$ cat src/rtl/irq_arbiter_if.sv
// ---------------------------------------------------------------------------
// irq_arbiter_if
// Bundles the software register port and the core-side interrupt handshake
// of irq_arbiter.
//   cfg_we/cfg_addr/cfg_wdata : register write strobe, select, data
//   cfg_rdata                 : combinational read data for cfg_addr
//   irq_req/irq_id            : request to the core and the presented ID
//   irq_ack/irq_done          : core accept pulse / handler-finished pulse
//   irq_active                : a handler is in progress
// slave  : the arbiter side
// master : the core / software side
// ---------------------------------------------------------------------------
interface irq_arbiter_if;
    logic        cfg_we;
    logic [1:0]  cfg_addr;
    logic [15:0] cfg_wdata;
    logic [15:0] cfg_rdata;
    logic        irq_req;
    logic [4:0]  irq_id;
    logic        irq_ack;
    logic        irq_done;
    logic        irq_active;

    modport slave (
        input  cfg_we, cfg_addr, cfg_wdata, irq_ack, irq_done,
        output cfg_rdata, irq_req, irq_id, irq_active
    );

    modport master (
        output cfg_we, cfg_addr, cfg_wdata, irq_ack, irq_done,
        input  cfg_rdata, irq_req, irq_id, irq_active
    );
endinterface

$ cat src/rtl/irq_arbiter.sv
// ---------------------------------------------------------------------------
// irq_arbiter
// Captures rising edges of the external lines and NMI into pending bits,
// masks and prioritises them, and presents one interrupt at a time to the
// core. One level of NMI nesting over an active external handler.
// Ports:
//   HCLK, HRESET        : clock, asynchronous active-high reset
//   NMI                 : non-maskable interrupt, rising-edge sensitive
//   externalInterrupts  : external lines, rising-edge sensitive
//   bus (slave)         : register port and request/ack/done handshake
// Registers: 0 ENABLE, 1 PENDING (write-1-to-clear), 2 STATUS (read-only),
//            3 CTRL (bit 0 = global interrupt enable)
// ---------------------------------------------------------------------------
module irq_arbiter #(
    parameter int unsigned NUM_IRQ = 16
) (
    input  logic               HCLK,
    input  logic               HRESET,
    input  logic               NMI,
    input  logic [NUM_IRQ-1:0] externalInterrupts,
    irq_arbiter_if.slave       bus
);

    typedef enum logic [2:0] {
        IDLE,
        REQ,
        ACTIVE,
        NMI_REQ,
        NMI_ACTIVE
    } state_t;

    localparam logic [4:0] NMI_ID = 5'd16;

    state_t             state_q, state_d;
    logic [NUM_IRQ-1:0] ext_prev_q;
    logic               nmi_prev_q;
    logic [NUM_IRQ-1:0] enable_q, enable_d;
    logic [NUM_IRQ-1:0] pending_q, pending_d;
    logic               nmi_pend_q, nmi_pend_d;
    logic               gie_q, gie_d;
    logic [4:0]         irq_id_q, irq_id_d;
    logic [4:0]         saved_id_q, saved_id_d;

    logic [NUM_IRQ-1:0] ext_edge;
    logic               nmi_edge;
    logic [NUM_IRQ-1:0] ext_clr;
    logic [NUM_IRQ-1:0] wr_clr;
    logic               nmi_clr;
    logic [NUM_IRQ-1:0] masked;
    logic               cand_valid;
    logic [4:0]         cand_id;
    logic [15:0]        enable_16;
    logic [15:0]        pending_16;
    logic               presented_ok;
    logic               nested;

    assign ext_edge = externalInterrupts & ~ext_prev_q;
    assign nmi_edge = NMI & ~nmi_prev_q;

    // Zero-padded 16-bit views so register reads and per-ID lookups work
    // for any NUM_IRQ up to 16.
    always_comb begin
        enable_16  = '0;
        pending_16 = '0;
        enable_16[NUM_IRQ-1:0]  = enable_q;
        pending_16[NUM_IRQ-1:0] = pending_q;
    end

    // Candidate: pending NMI first, otherwise lowest enabled pending line.
    // The loop runs downward so the lowest index is the last assignment.
    always_comb begin
        cand_valid = 1'b0;
        cand_id    = '0;
        masked     = pending_q & enable_q;
        if (nmi_pend_q) begin
            cand_valid = 1'b1;
            cand_id    = NMI_ID;
        end else if (gie_q) begin
            for (int unsigned i = NUM_IRQ; i > 0; i--) begin
                if (masked[i-1]) begin
                    cand_valid = 1'b1;
                    cand_id    = 5'(i - 1);
                end
            end
        end
    end

    // A presented external request stays valid only while it is enabled.
    assign presented_ok = gie_q && enable_16[irq_id_q[3:0]];

    always_comb begin
        state_d    = state_q;
        irq_id_d   = irq_id_q;
        saved_id_d = saved_id_q;
        ext_clr    = '0;
        nmi_clr    = 1'b0;
        case (state_q)
            IDLE: begin
                if (cand_valid) begin
                    irq_id_d = cand_id;
                    state_d  = REQ;
                end
            end
            REQ: begin
                if (bus.irq_ack) begin
                    if (irq_id_q[4]) begin
                        nmi_clr = 1'b1;
                    end else begin
                        for (int unsigned i = 0; i < NUM_IRQ; i++) begin
                            ext_clr[i] = (irq_id_q[3:0] == 4'(i));
                        end
                    end
                    state_d = ACTIVE;
                end else if (!irq_id_q[4] && nmi_pend_q) begin
                    // NMI overrides the presented external ID in place.
                    irq_id_d = NMI_ID;
                end else if (!irq_id_q[4] && !presented_ok) begin
                    state_d = IDLE;
                end
            end
            ACTIVE: begin
                // done beats a same-cycle NMI; the NMI is then taken from IDLE.
                if (bus.irq_done) begin
                    state_d = IDLE;
                end else if (!irq_id_q[4] && nmi_pend_q) begin
                    saved_id_d = irq_id_q;
                    irq_id_d   = NMI_ID;
                    state_d    = NMI_REQ;
                end
            end
            NMI_REQ: begin
                if (bus.irq_ack) begin
                    nmi_clr = 1'b1;
                    state_d = NMI_ACTIVE;
                end
            end
            NMI_ACTIVE: begin
                if (bus.irq_done) begin
                    irq_id_d = saved_id_q;
                    state_d  = ACTIVE;
                end
            end
            default: state_d = IDLE;
        endcase
    end

    // Register writes; a new edge wins over any same-cycle clear.
    always_comb begin
        enable_d = enable_q;
        gie_d    = gie_q;
        wr_clr   = '0;
        if (bus.cfg_we) begin
            case (bus.cfg_addr)
                2'd0:    enable_d = bus.cfg_wdata[NUM_IRQ-1:0];
                2'd1:    wr_clr   = bus.cfg_wdata[NUM_IRQ-1:0];
                2'd3:    gie_d    = bus.cfg_wdata[0];
                default: ;
            endcase
        end
        pending_d  = (pending_q & ~(ext_clr | wr_clr)) | ext_edge;
        nmi_pend_d = (nmi_pend_q & ~nmi_clr) | nmi_edge;
    end

    always_ff @(posedge HCLK or posedge HRESET) begin
        if (HRESET) begin
            state_q    <= IDLE;
            ext_prev_q <= '0;
            nmi_prev_q <= 1'b0;
            enable_q   <= '0;
            pending_q  <= '0;
            nmi_pend_q <= 1'b0;
            gie_q      <= 1'b0;
            irq_id_q   <= '0;
            saved_id_q <= '0;
        end else begin
            state_q    <= state_d;
            ext_prev_q <= externalInterrupts;
            nmi_prev_q <= NMI;
            enable_q   <= enable_d;
            pending_q  <= pending_d;
            nmi_pend_q <= nmi_pend_d;
            gie_q      <= gie_d;
            irq_id_q   <= irq_id_d;
            saved_id_q <= saved_id_d;
        end
    end

    assign nested = (state_q == NMI_REQ) || (state_q == NMI_ACTIVE);

    always_comb begin
        bus.cfg_rdata = '0;
        case (bus.cfg_addr)
            2'd0:    bus.cfg_rdata = enable_16;
            2'd1:    bus.cfg_rdata = pending_16;
            2'd2:    bus.cfg_rdata = {5'b0, nmi_pend_q, nested, bus.irq_active,
                                      3'b0, irq_id_q};
            default: bus.cfg_rdata = {15'b0, gie_q};
        endcase
    end

    assign bus.irq_req    = (state_q == REQ) || (state_q == NMI_REQ);
    assign bus.irq_active = (state_q == ACTIVE) || nested;
    assign bus.irq_id     = irq_id_q;

endmodule
$ cat src/flat_wrapper.sv
// flat-port wrapper written by rule: the top's interface ports become plain ports
module irq_arbiter_flat 
#(
    parameter int unsigned NUM_IRQ = 16
)
  (HCLK, HRESET, NMI, externalInterrupts, bus_cfg_we, bus_cfg_addr, bus_cfg_wdata, bus_irq_ack, bus_irq_done, bus_cfg_rdata, bus_irq_req, bus_irq_id, bus_irq_active);
  irq_arbiter_if bus_i ();
  input  logic HCLK;
  input  logic HRESET;
  input  logic NMI;
  input  logic [NUM_IRQ-1:0] externalInterrupts;
  input wire logic [$bits(bus_i.cfg_we)-1:0] bus_cfg_we;
  input wire logic [$bits(bus_i.cfg_addr)-1:0] bus_cfg_addr;
  input wire logic [$bits(bus_i.cfg_wdata)-1:0] bus_cfg_wdata;
  input wire logic [$bits(bus_i.irq_ack)-1:0] bus_irq_ack;
  input wire logic [$bits(bus_i.irq_done)-1:0] bus_irq_done;
  output wire logic [$bits(bus_i.cfg_rdata)-1:0] bus_cfg_rdata;
  output wire logic [$bits(bus_i.irq_req)-1:0] bus_irq_req;
  output wire logic [$bits(bus_i.irq_id)-1:0] bus_irq_id;
  output wire logic [$bits(bus_i.irq_active)-1:0] bus_irq_active;
  assign bus_i.cfg_we = bus_cfg_we;
  assign bus_i.cfg_addr = bus_cfg_addr;
  assign bus_i.cfg_wdata = bus_cfg_wdata;
  assign bus_i.irq_ack = bus_irq_ack;
  assign bus_i.irq_done = bus_irq_done;
  assign bus_cfg_rdata = bus_i.cfg_rdata;
  assign bus_irq_req = bus_i.irq_req;
  assign bus_irq_id = bus_i.irq_id;
  assign bus_irq_active = bus_i.irq_active;
  irq_arbiter #(.NUM_IRQ(NUM_IRQ)) u_core (.HCLK(HCLK), .HRESET(HRESET), .NMI(NMI), .externalInterrupts(externalInterrupts), .bus(bus_i));
endmodule
$ cat config.mk
export PLATFORM = asap7
export DESIGN_NAME = irq_arbiter_flat
export DESIGN_NICKNAME = d
export VERILOG_FILES = /design/src/rtl/irq_arbiter_if.sv /design/src/rtl/irq_arbiter.sv /design/src/flat_wrapper.sv
export SDC_FILE = /design/constraint.sdc
export NUM_CORES = 1
export LEC_CHECK = 0
export ABC_AREA = 1
export BUFFER_PORTS_ARGS = -buffer_cell BUFx2_ASAP7_75t_R
export CORE_UTILIZATION = 62
export CORNER = WC
export DETAILED_ROUTE_END_ITERATION = 7
export GPL_ROUTABILITY_DRIVEN = 0
export GPL_TIMING_DRIVEN = 1
export PLACE_DENSITY_LB_ADDON = 0.25
export SYNTH_ARGS = -nofsm -noshare
export SYNTH_HDL_FRONTEND = slang
export SYNTH_SLANG_ARGS = --single-unit
export TNS_END_PERCENT = 50
$ cat constraint.sdc
# times in ps, capacitances in fF
create_clock -name HCLK -period 1010 [get_ports HCLK]
set_input_delay 0 -clock HCLK [delete_from_list [all_inputs] [get_ports HCLK]]
set_output_delay 0 -clock HCLK [all_outputs]
set_load 1 [all_outputs]
## Yosys cells after proc, flatten, opt, wreduce, memory -nomap -nowiden

Index checks and enable logic that the tools add are counted.
Widths: inputs -> output; s select.

| word-level totals | value |
|---|---|
| latch bits | 0 |
| output and inout port bits | 23 |
| word-level logic and storage cells | 133 |
| bits in read-only memories | 0 |
| register bits | 64 |
| input port bits | 40 |
| RAM bits | 0 |
| memories | 0 |

| cells by class | value |
|---|---|
| $mul | 0 |
| bitwise gates (word level) | 13 |
| $add $sub $neg | 0 |
| eq/ne operators | 30 |
| reduce and logical (&&, ||, !) cells | 17 |
| divide/modulo/power cells | 0 |
| magnitude comparators | 1 |
| mux-type cells | 63 |
| shift-type cells | 0 |

Operators with widths:

| kind | count |
|---|---|
| $mux 16 | 5 |
| $mux 4 | 16 |
| $and 16x16->16 | 3 |
| $pmux 16 s3 | 1 |
| $mux 5 | 7 |
| $eq 4x4->1 const B | 8 |
| $not 16->16 | 2 |
| $or 16x16->16 | 2 |
| $mux 3 | 8 |
| $mux 1 | 22 |
| $pmux 5 s4 | 1 |
| $eq 4x3->1 const B | 4 |
| $pmux 3 s5 | 1 |
| $eq 4x2->1 const B | 2 |
| $ne 2x2->1 const B | 4 |
| $eq 3x2->1 const B | 2 |
| $ne 3x2->1 const B | 2 |
| $reduce_and 6->1 | 1 |
| $lt 4x5->1 const B | 1 |
| $reduce_and 5->1 | 1 |
| $bmux 1 s4 | 1 |
| $eq 2x2->1 const B | 2 |
| $eq 4x1->1 const B | 1 |
| $logic_not 4->1 | 1 |
| other kinds (17) | 26 |

## Longest topological paths before layout

Gate-level depths: netlist of the first run.

| logic depth | value |
|---|---|
| depth after elaboration | 21 |
| depth in mapped cells | 11 |
| depth with buffers taken out | 11 |

## Worst setup path after synthesis of the first run

No wires, ideal clock.

| timing | value |
|---|---|
| kind | reg2reg |
| from | reg u_core.state_q[1] |
| to | reg u_core.state_q[0] |
| slack | 565.6 ps |
| setup time | 37.2 ps |
| path buffers | 0 |
| cell stages (with the launch flop) | 10 |
| required time | 972.8 ps |
| arrival | 407.2 ps |
| clock period less this slack | 444.4 ps |
| path through | DFFASRHQNx1 AND2x4 NAND2x2 INVx3 NAND2x2 OA21x2 OA211x2 NAND2x2 OR2x2 OAI21x1 |

| between the ends | value |
|---|---|
| cells in the longest elaborated chain, start to end | 3 |
| elaborated cells on any way between the ends | 13 |
| those cells by class | eq/ne: 10; mux: 1; reduce/logical: 2 |

Ends and longest elaborated chain:

| element | RTL line | RTL |
|---|---|---|
| start, declared | irq_arbiter.sv:34 | `state_t state_q, state_d;` |
| start signal, assigned | irq_arbiter.sv:176 | `state_q <= state_d;` |
| $eq 3x2->1, or another cell as far along | irq_arbiter.sv:97 | `case (state_q)` |
| $ne 3x2->1 (no source line), or another cell as far along | -- |  |
| $reduce_and 6->1 (no source line) | -- |  |

Several ways; a longest one is shown, not always the timed one.
A chain may end at the register's enable or synchronous reset.

## Worst setup path in the final report of the first run

| timing | value |
|---|---|
| from | reg u_core.irq_id_q[0] (netlist: u_core.bus.irq_id[0]) |
| to | reg u_core.state_q[0] |

| between the ends | value |
|---|---|
| cells in the longest elaborated chain, start to end | 7 |

Ends and longest elaborated chain:

| element | RTL line | RTL |
|---|---|---|
| start, declared | irq_arbiter.sv:41 | `logic [4:0] irq_id_q, irq_id_d;` |
| start signal, assigned | irq_arbiter.sv:183 | `irq_id_q <= irq_id_d;` |
| $bmux 1 s4 | irq_arbiter.sv:89 | `assign presented_ok = gie_q && enable_16[irq_id_q[3:0]];` |
| $mux 1 (not written as such) | irq_arbiter.sv:89 |  |
| $logic_and 1x1->1 | irq_arbiter.sv:89 |  |
| $logic_not 1->1 | irq_arbiter.sv:117 | `end else if (!irq_id_q[4] && !presented_ok) begin` |
| $logic_and 1x1->1 | irq_arbiter.sv:117 |  |
| $ne 3x2->1 (no source line) | -- |  |
| $reduce_and 6->1 (no source line) | -- |  |

No other way between the ends. The select of a mux whose other input is x is not followed.

==> out/metrics.yaml, run 1 <==
clock_network:
  cts_buffers: 9
  path_clk_slew_ps: 55
  insertion_delay_ps: 101
  tritoncts: "done"
  cts_buffer_depth: 2
  cts_resized: 0
  cts.sinks: 64
  cts_max_level: 3
  root_buffer: "BUFx2"
  postCtsSetupBuffers: 0
die:
  fp-row-count: 34
  io_pins: 63
  start_util: 0.6408
  dieArea_um2: 130.9
  die_w_um: 11.44
  core_um2: 86.26
  die_h_um: 11.44
logic_synthesis:
  ys_seq_elements: 64
  synth_top_area_cell: "DFFASRHQNx1"
  synth-async-reset-ratio: 1.000
  synth_common_cells: "64 x DFFASRHQNx1, 60 x INVx1, 45 x NOR2x1"
  synth_cells: 410
  yosysWarnings: 1
  yosysUniqueCellTypes: 30
  ys_top_cells_by_area: "DFFASRHQNx1 44%, NOR2x1 7.1%, AO21x1 5.9%"
  yosys_most_used_dff: "DFFASRHQNx1"
  avgSynthCellArea_um2: 0.1348
  syn_area_um2: 55.27
  yosysMostFrequentCell: "DFFASRHQNx1"
  yosysSeqAreaShare: 0.4389
  yosys.area.top_type_share: 0.4389
global_route:
  grt_start_max_net_pins: 33
  grt_pass1_wl_um: 2371
  grtUsageTotal: 0.1411
  first_global_vias: 4677
  gr-total-overflow: 0
detailed_routing:
  postRouteAntennaNets: 0
  drt-total-wl_um: 1865
  m2_length_um: 452
  drt_iter0_drc: 156
  dr_wl_m3_um: 952
  viasPerCell: 7.499
  wl_m4_um: 335
  vias: 5654
  dr.pass1.iters: 4
  drc: 0
  wl_per_cell_um: 2.473
setup_path:
  crit_path_start_kind: "flop"
  cp_data_required_time_ps: 1080
  cp_max_fo: 7
  crit_buf_inv: 1
  path_cells: "NOR2x1 -> AO22x1 -> OA21x2 -> NOR2x1 -> AOI21x1 -> OAI21x1 -> INVx2 -> OR2x2 -> OAI21x1"
  path_delay_family: "compound AO/OA/AOI/OAI gates"
  worstPathArrival_ps: 579
  endpoint_kind: "flop"
  reg2reg_depth: 9
  cp.depth: 9
  setup.worst_path.class: "reg -> reg"
  slowest_stage: "DFFASRHQNx1"
  max_stage_delay_ps: 154
layout:
  drive_gt1_frac: 0.4271
  stdcell_count: 754
  diodes: 0
  areaGrowthSynthToFinish_pct: 36.64
  finish.utilization: 0.8756
  nFillCells: 290
  nNetsFinal: 721
pwr:
  ir_worst_vdd_uv: 1808
  p_per_area_nw_per_um2: 3355
  p_leak_nw: 707.8
timing:
  hold_viol_final: 0
  rsz0062_at_grt: "false"
  slew_violations: 0
  skew_ps: 10.15
  period_share: 0.5038
  maxSlewHeadroom: 0.2581
  setup_tns_ps: 0
  finalSetupViolations: 0
  min_period_ps: 508.9
  worstMarginPinSlew_ps: 237.4
  max_freq_mhz: 1965
job:
  cap_violations: 0
placed_design:
  dp_hpwl_um: 923.2
  port_buffers: 62
  placed_cells_incl_taps: 579
worst_hold_path:
  whs_path_depth: 6
  hold_path_class: "in -> reg"
status:
  status: "finished clean"
==> per-layer routing <==
metal,GRT usage,vias to the layer above,part of all wire
M1,-,1838,-
M2,0.2901,2835,0.24
M3,0.2991,829,0.51
M4,0.04569,144,0.18
M5,0.05535,8,0.065
M6,0,0,0.0011
M7,0,-,0
==> layout make-up <==
cell class              instances  area (um2)  share of cell area
well taps                      68       1.983             0.02625
repair buffers                223       16.26              0.2153
multi-input cells             248       25.38              0.3361
tie cells                      64       2.799             0.03707
flip-flops and latches         64       24.26              0.3212
inverters                      71       3.412             0.04517
clock inverters                 4      0.3208            0.004247
clock buffers                  12       1.108             0.01467
==> worst min-delay path, cell delays in order <==
cell     delay, ps
BUFx2           19
BUFx2           26
BUFx2           26
INVx1           23
OAI21x1         24
OAI21x1         12
==> logic make-up (layout without fill, tap and decap cells) <==
family / Yosys count / after routing / share of synthesized area
and+or+nand+nor: 129 / 129 / 0.2184
AOI/OAI and AO/OA: 119 / 119 / 0.2408
DFF: 64 / 64 / 0.4389
other: 1 / 64 / 0.0007913
buffers and inverters: 97 / 310 / 0.1010
==> power breakdown <==
group	switching [W]	internal (W)	leakage [nW]
clock	0.0000242	0.0000151	21.9
sequential	0.0000176	0.0000686	162
combinational	0.0000691	0.0000581	524
==> worst paths after layout <==
check	start	to	slack, ps
min reg2reg	u_core.ext_prev_q[1]	u_core.pending_16[1]	89
max in group asynchronous	HRESET	u_core.gie_q	917
min	bus_irq_done	u_core.state_q[0]	0.9
max	u_core.bus.irq_id[0]	u_core.state_q[0]	501
min in group asynchronous	HRESET	u_core.enable_16[8]	25
max reg2reg	u_core.bus.irq_id[0]	u_core.state_q[0]	501
==> sequential cells by signal, summed over array words and instances (netlist names) <==
signal,count
u_core.state_q,3
u_core.saved_id_q,5
u_core.pending_16,16
u_core.ext_prev_q,16
u_core.bus.irq_id,5
u_core.nmi_prev_q,1
u_core.enable_16,16
u_core.nmi_pend_q,1
u_core.gie_q,1
==> per-stage QoR <==
step	cell area [um2]	hold slack, ps	setup WS [ps]	power [W]
finish	75.52	0.8624	501.1	0.0002534
floorplan	58.03	-18.86	565.6	0.0001792
CTS	72.68	-71.63	517.5	0.0002396
global route	75.52	0.05275	493.1	0.0002577
detailed placement	62.50	8.684	525.4	0.0001951
global placement	62.50	8.272	531.3	0.0001934
==> layout by cell type (no fill, tap or decap), drive strengths merged, types with 9 or more instances in the layout <==
| cell | n |
|---|---|
| BUF | 235 |
| INV | 75 |
| DFFASRHQN | 64 |
| TIEHI | 64 |
| NOR2 | 49 |
| AO21 | 39 |
| NAND2 | 29 |
| OR3 | 27 |
| AO22 | 22 |
| AO32 | 14 |
| OA21 | 13 |
| AND2 | 12 |
| OAI21 | 11 |
| AND3 | 10 |
| AOI21 | 9 |
==> what timing repair did <==
| action | 4_1_cts | 5_1_grt |
|---|---|---|
| hold buffers | 120 | 39 |
| setup endpoints to repair | 0 | 0 |
| endpoints found under the hold margin | 86 | 21 |
Note: power is estimated with default switching activity, not from simulation.
==> inputs of run 2 (changes only) <==
--- a/config.mk
+++ b/config.mk
@@ -7,7 +7,7 @@
 export LEC_CHECK = 0
 export ABC_AREA = 1
 export BUFFER_PORTS_ARGS = -buffer_cell BUFx2_ASAP7_75t_R
-export CORE_UTILIZATION = 62
+export CORE_UTILIZATION = 58
 export CORNER = WC
 export DETAILED_ROUTE_END_ITERATION = 7
 export GPL_ROUTABILITY_DRIVEN = 0
==> constraint.sdc (replaced) <==
# times in ps, capacitances in fF
create_clock -name HCLK -period 515 [get_ports HCLK]
set_input_delay 0 -clock HCLK [delete_from_list [all_inputs] [get_ports HCLK]]
set_output_delay 0 -clock HCLK [all_outputs]
set_load 1 [all_outputs]
==> out/metrics.yaml, run 2 (same netlist as run 1, synthesis figures left out) <==
die:
  dieArea_um2: 138.3
  core_um2: 91.85
  die_h_um: 11.76
  start_util: 0.6017
  fp-row-count: 35
  die_w_um: 11.76
  io_pins: 63
pwr:
  p_leak_nw: 723.0
  p_per_area_nw_per_um2: 6370
  ir_worst_vdd_uv: 4029
setup_path:
  path_delay_family: "compound AO/OA/AOI/OAI gates"
  max_stage_delay_ps: 153
  cp_data_required_time_ps: 583
  setup.worst_path.class: "reg -> reg"
  reg2reg_depth: 9
  worstPathArrival_ps: 562
  crit_path_start_kind: "flop"
  rrSetupSlack_ps: 21
  path_cells: "NOR2x1 -> AO22x1 -> OA21x2 -> NOR2x1 -> AOI21x1 -> OAI21x1 -> INVx2 -> OR2x2 -> OAI21x1"
  endpoint_kind: "flop"
  cp.depth: 9
  cp_max_fo: 6
  worstReg2RegEnd: "u_core.state_q[0]"
  slowest_stage: "DFFASRHQNx1"
  crit_buf_inv: 1
  worstReg2RegStart: "u_core.bus.irq_id[1]"
timing:
  rsz0062_at_grt: "false"
  period_share: 0.9593
  maxSlewHeadroom: 0.2060
  hold_viol_final: 0
  skew_ps: 12.13
  finalSetupViolations: 0
  min_period_ps: 494.0
  max_freq_mhz: 2024
  worstMarginPinSlew_ps: 254.1
  slew_violations: 0
  setup_tns_ps: 0
clock_network:
  cts_buffer_depth: 2
  hold_buffers: 121
  tritoncts: "done"
  path_clk_slew_ps: 58
  postCtsSetupBuffers: 0
  cts_resized: 0
  cts_max_level: 3
  insertion_delay_ps: 100
  root_buffer: "BUFx2"
  cts_buffers: 9
  cts.sinks: 64
detailed_routing:
  drc: 0
  dr.pass1.iters: 4
  postRouteAntennaNets: 0
  viasPerCell: 6.762
  drt_iter0_drc: 183
  vias: 5207
  wl_per_cell_um: 2.019
  drt-total-wl_um: 1555
worst_hold_path:
  worstHoldEndpoint: "u_core.state_q[2]"
  min-delay-start: "bus_irq_done"
  whs_path_depth: 6
  hold_path_class: "in -> reg"
job:
  cap_violations: 0
layout:
  areaGrowthSynthToFinish_pct: 39.04
  nNetsFinal: 735
  diodes: 0
  stdcell_count: 770
  layout_commonest_cell: "BUFx2"
  final_cell_mix: "246 x BUFx2, 64 x DFFASRHQNx1, 64 x TIEHIx1, 59 x INVx1, 45 x NOR2x1"
  drive_gt1_frac: 0.4386
global_route:
  top_usage_layer: "M3"
  grt.m3_usage: 0.2908
  grtUsageTotal: 0.1293
  gr-total-overflow: 0
  grt_start_max_net_pins: 56
  first_global_vias: 4644
  grt.m4_usage: 0.02689
  grt_use_m2: 0.2720
  grt_pass1_wl_um: 2269
status:
  status: "finished clean"
placed_design:
  placed_cells_incl_taps: 586
  port_buffers: 62
  dp_hpwl_um: 947.8
==> run 2: changes by cell type in the layout (fill, tap and decap cells not counted), sizes merged <==
cell / change
BUF: +12
CKINVDC: +1
INV: +1
==> run 2: how the worst max path moves through the flow <==
stage	from	end	slack, ps
final	u_core.bus.irq_id[1]	u_core.state_q[0]	21
after global routing	u_core.bus.irq_id[1]	u_core.state_q[2]	2
after CTS	u_core.bus.irq_id[1]	u_core.state_q[0]	25
after detailed placement	u_core.bus.irq_id[1]	u_core.state_q[0]	37
after global placement	u_core.bus.irq_id[1]	u_core.state_q[0]	44
after floorplan	u_core.state_q[1]	u_core.state_q[0]	71
==> run 2: where the power goes <==
part	internal [W]	total [W]	leakage, nW	switching [W]
clock network	0.0000265	0.0000762	23.1	0.0000497
logic	0.000117	0.000247	538	0.000130
registers	0.000134	0.000166	162	0.0000313
total	0.000278	0.000490	723	0.000211
==> run 2: final cells by class <==
class	instances	area (um2)
fill	377	15.00
tie	64	2.799
tap	70	2.041
clock inverter	6	0.8165
sequential	64	24.26
inverter	71	3.412
timing repair buffer	237	17.28
clock buffer	10	0.8602
multi-input combinational	248	25.38
==> run 2: routing by layer <==
| layer | routed length [um] | vias to the layer above | share of wire |
|---|---|---|---|
| M1 | - | 1866 | - |
| M2 | 446 | 2756 | 0.29 |
| M3 | 833 | 516 | 0.54 |
| M4 | 208 | 69 | 0.13 |
| M5 | 66 | 0 | 0.042 |
| M6 | 0 | 0 | 0 |
| M7 | 0 | - | 0 |
==> run 2: worst register-to-register path: cells and delay by family (launching register included) <==
| kind | cells | stage delay (ps) |
|---|---|---|
| AO/OA/AOI/OAI | 5 | 156 |
| buffers and inverters | 1 | 19 |
| flip-flops | 1 | 153 |
| AND/OR/NAND/NOR | 3 | 138 |
==> run 2: per-stage QoR <==
step	power (W)	setup slack [ps]	area (um2)	hold slack, ps	utilization
after floorplan	0.0003511	70.59	58.03	-18.86	-
after global placement	0.0003832	44.24	62.93	8.230	0.6851
after detailed placement	0.0003868	36.63	62.93	8.874	0.6851
after CTS	0.0004751	24.67	73.42	-73.59	0.7994
after global routing	0.0005045	2.203	76.85	1.238	0.8367
final	0.0004896	20.96	76.85	1.089	0.8367
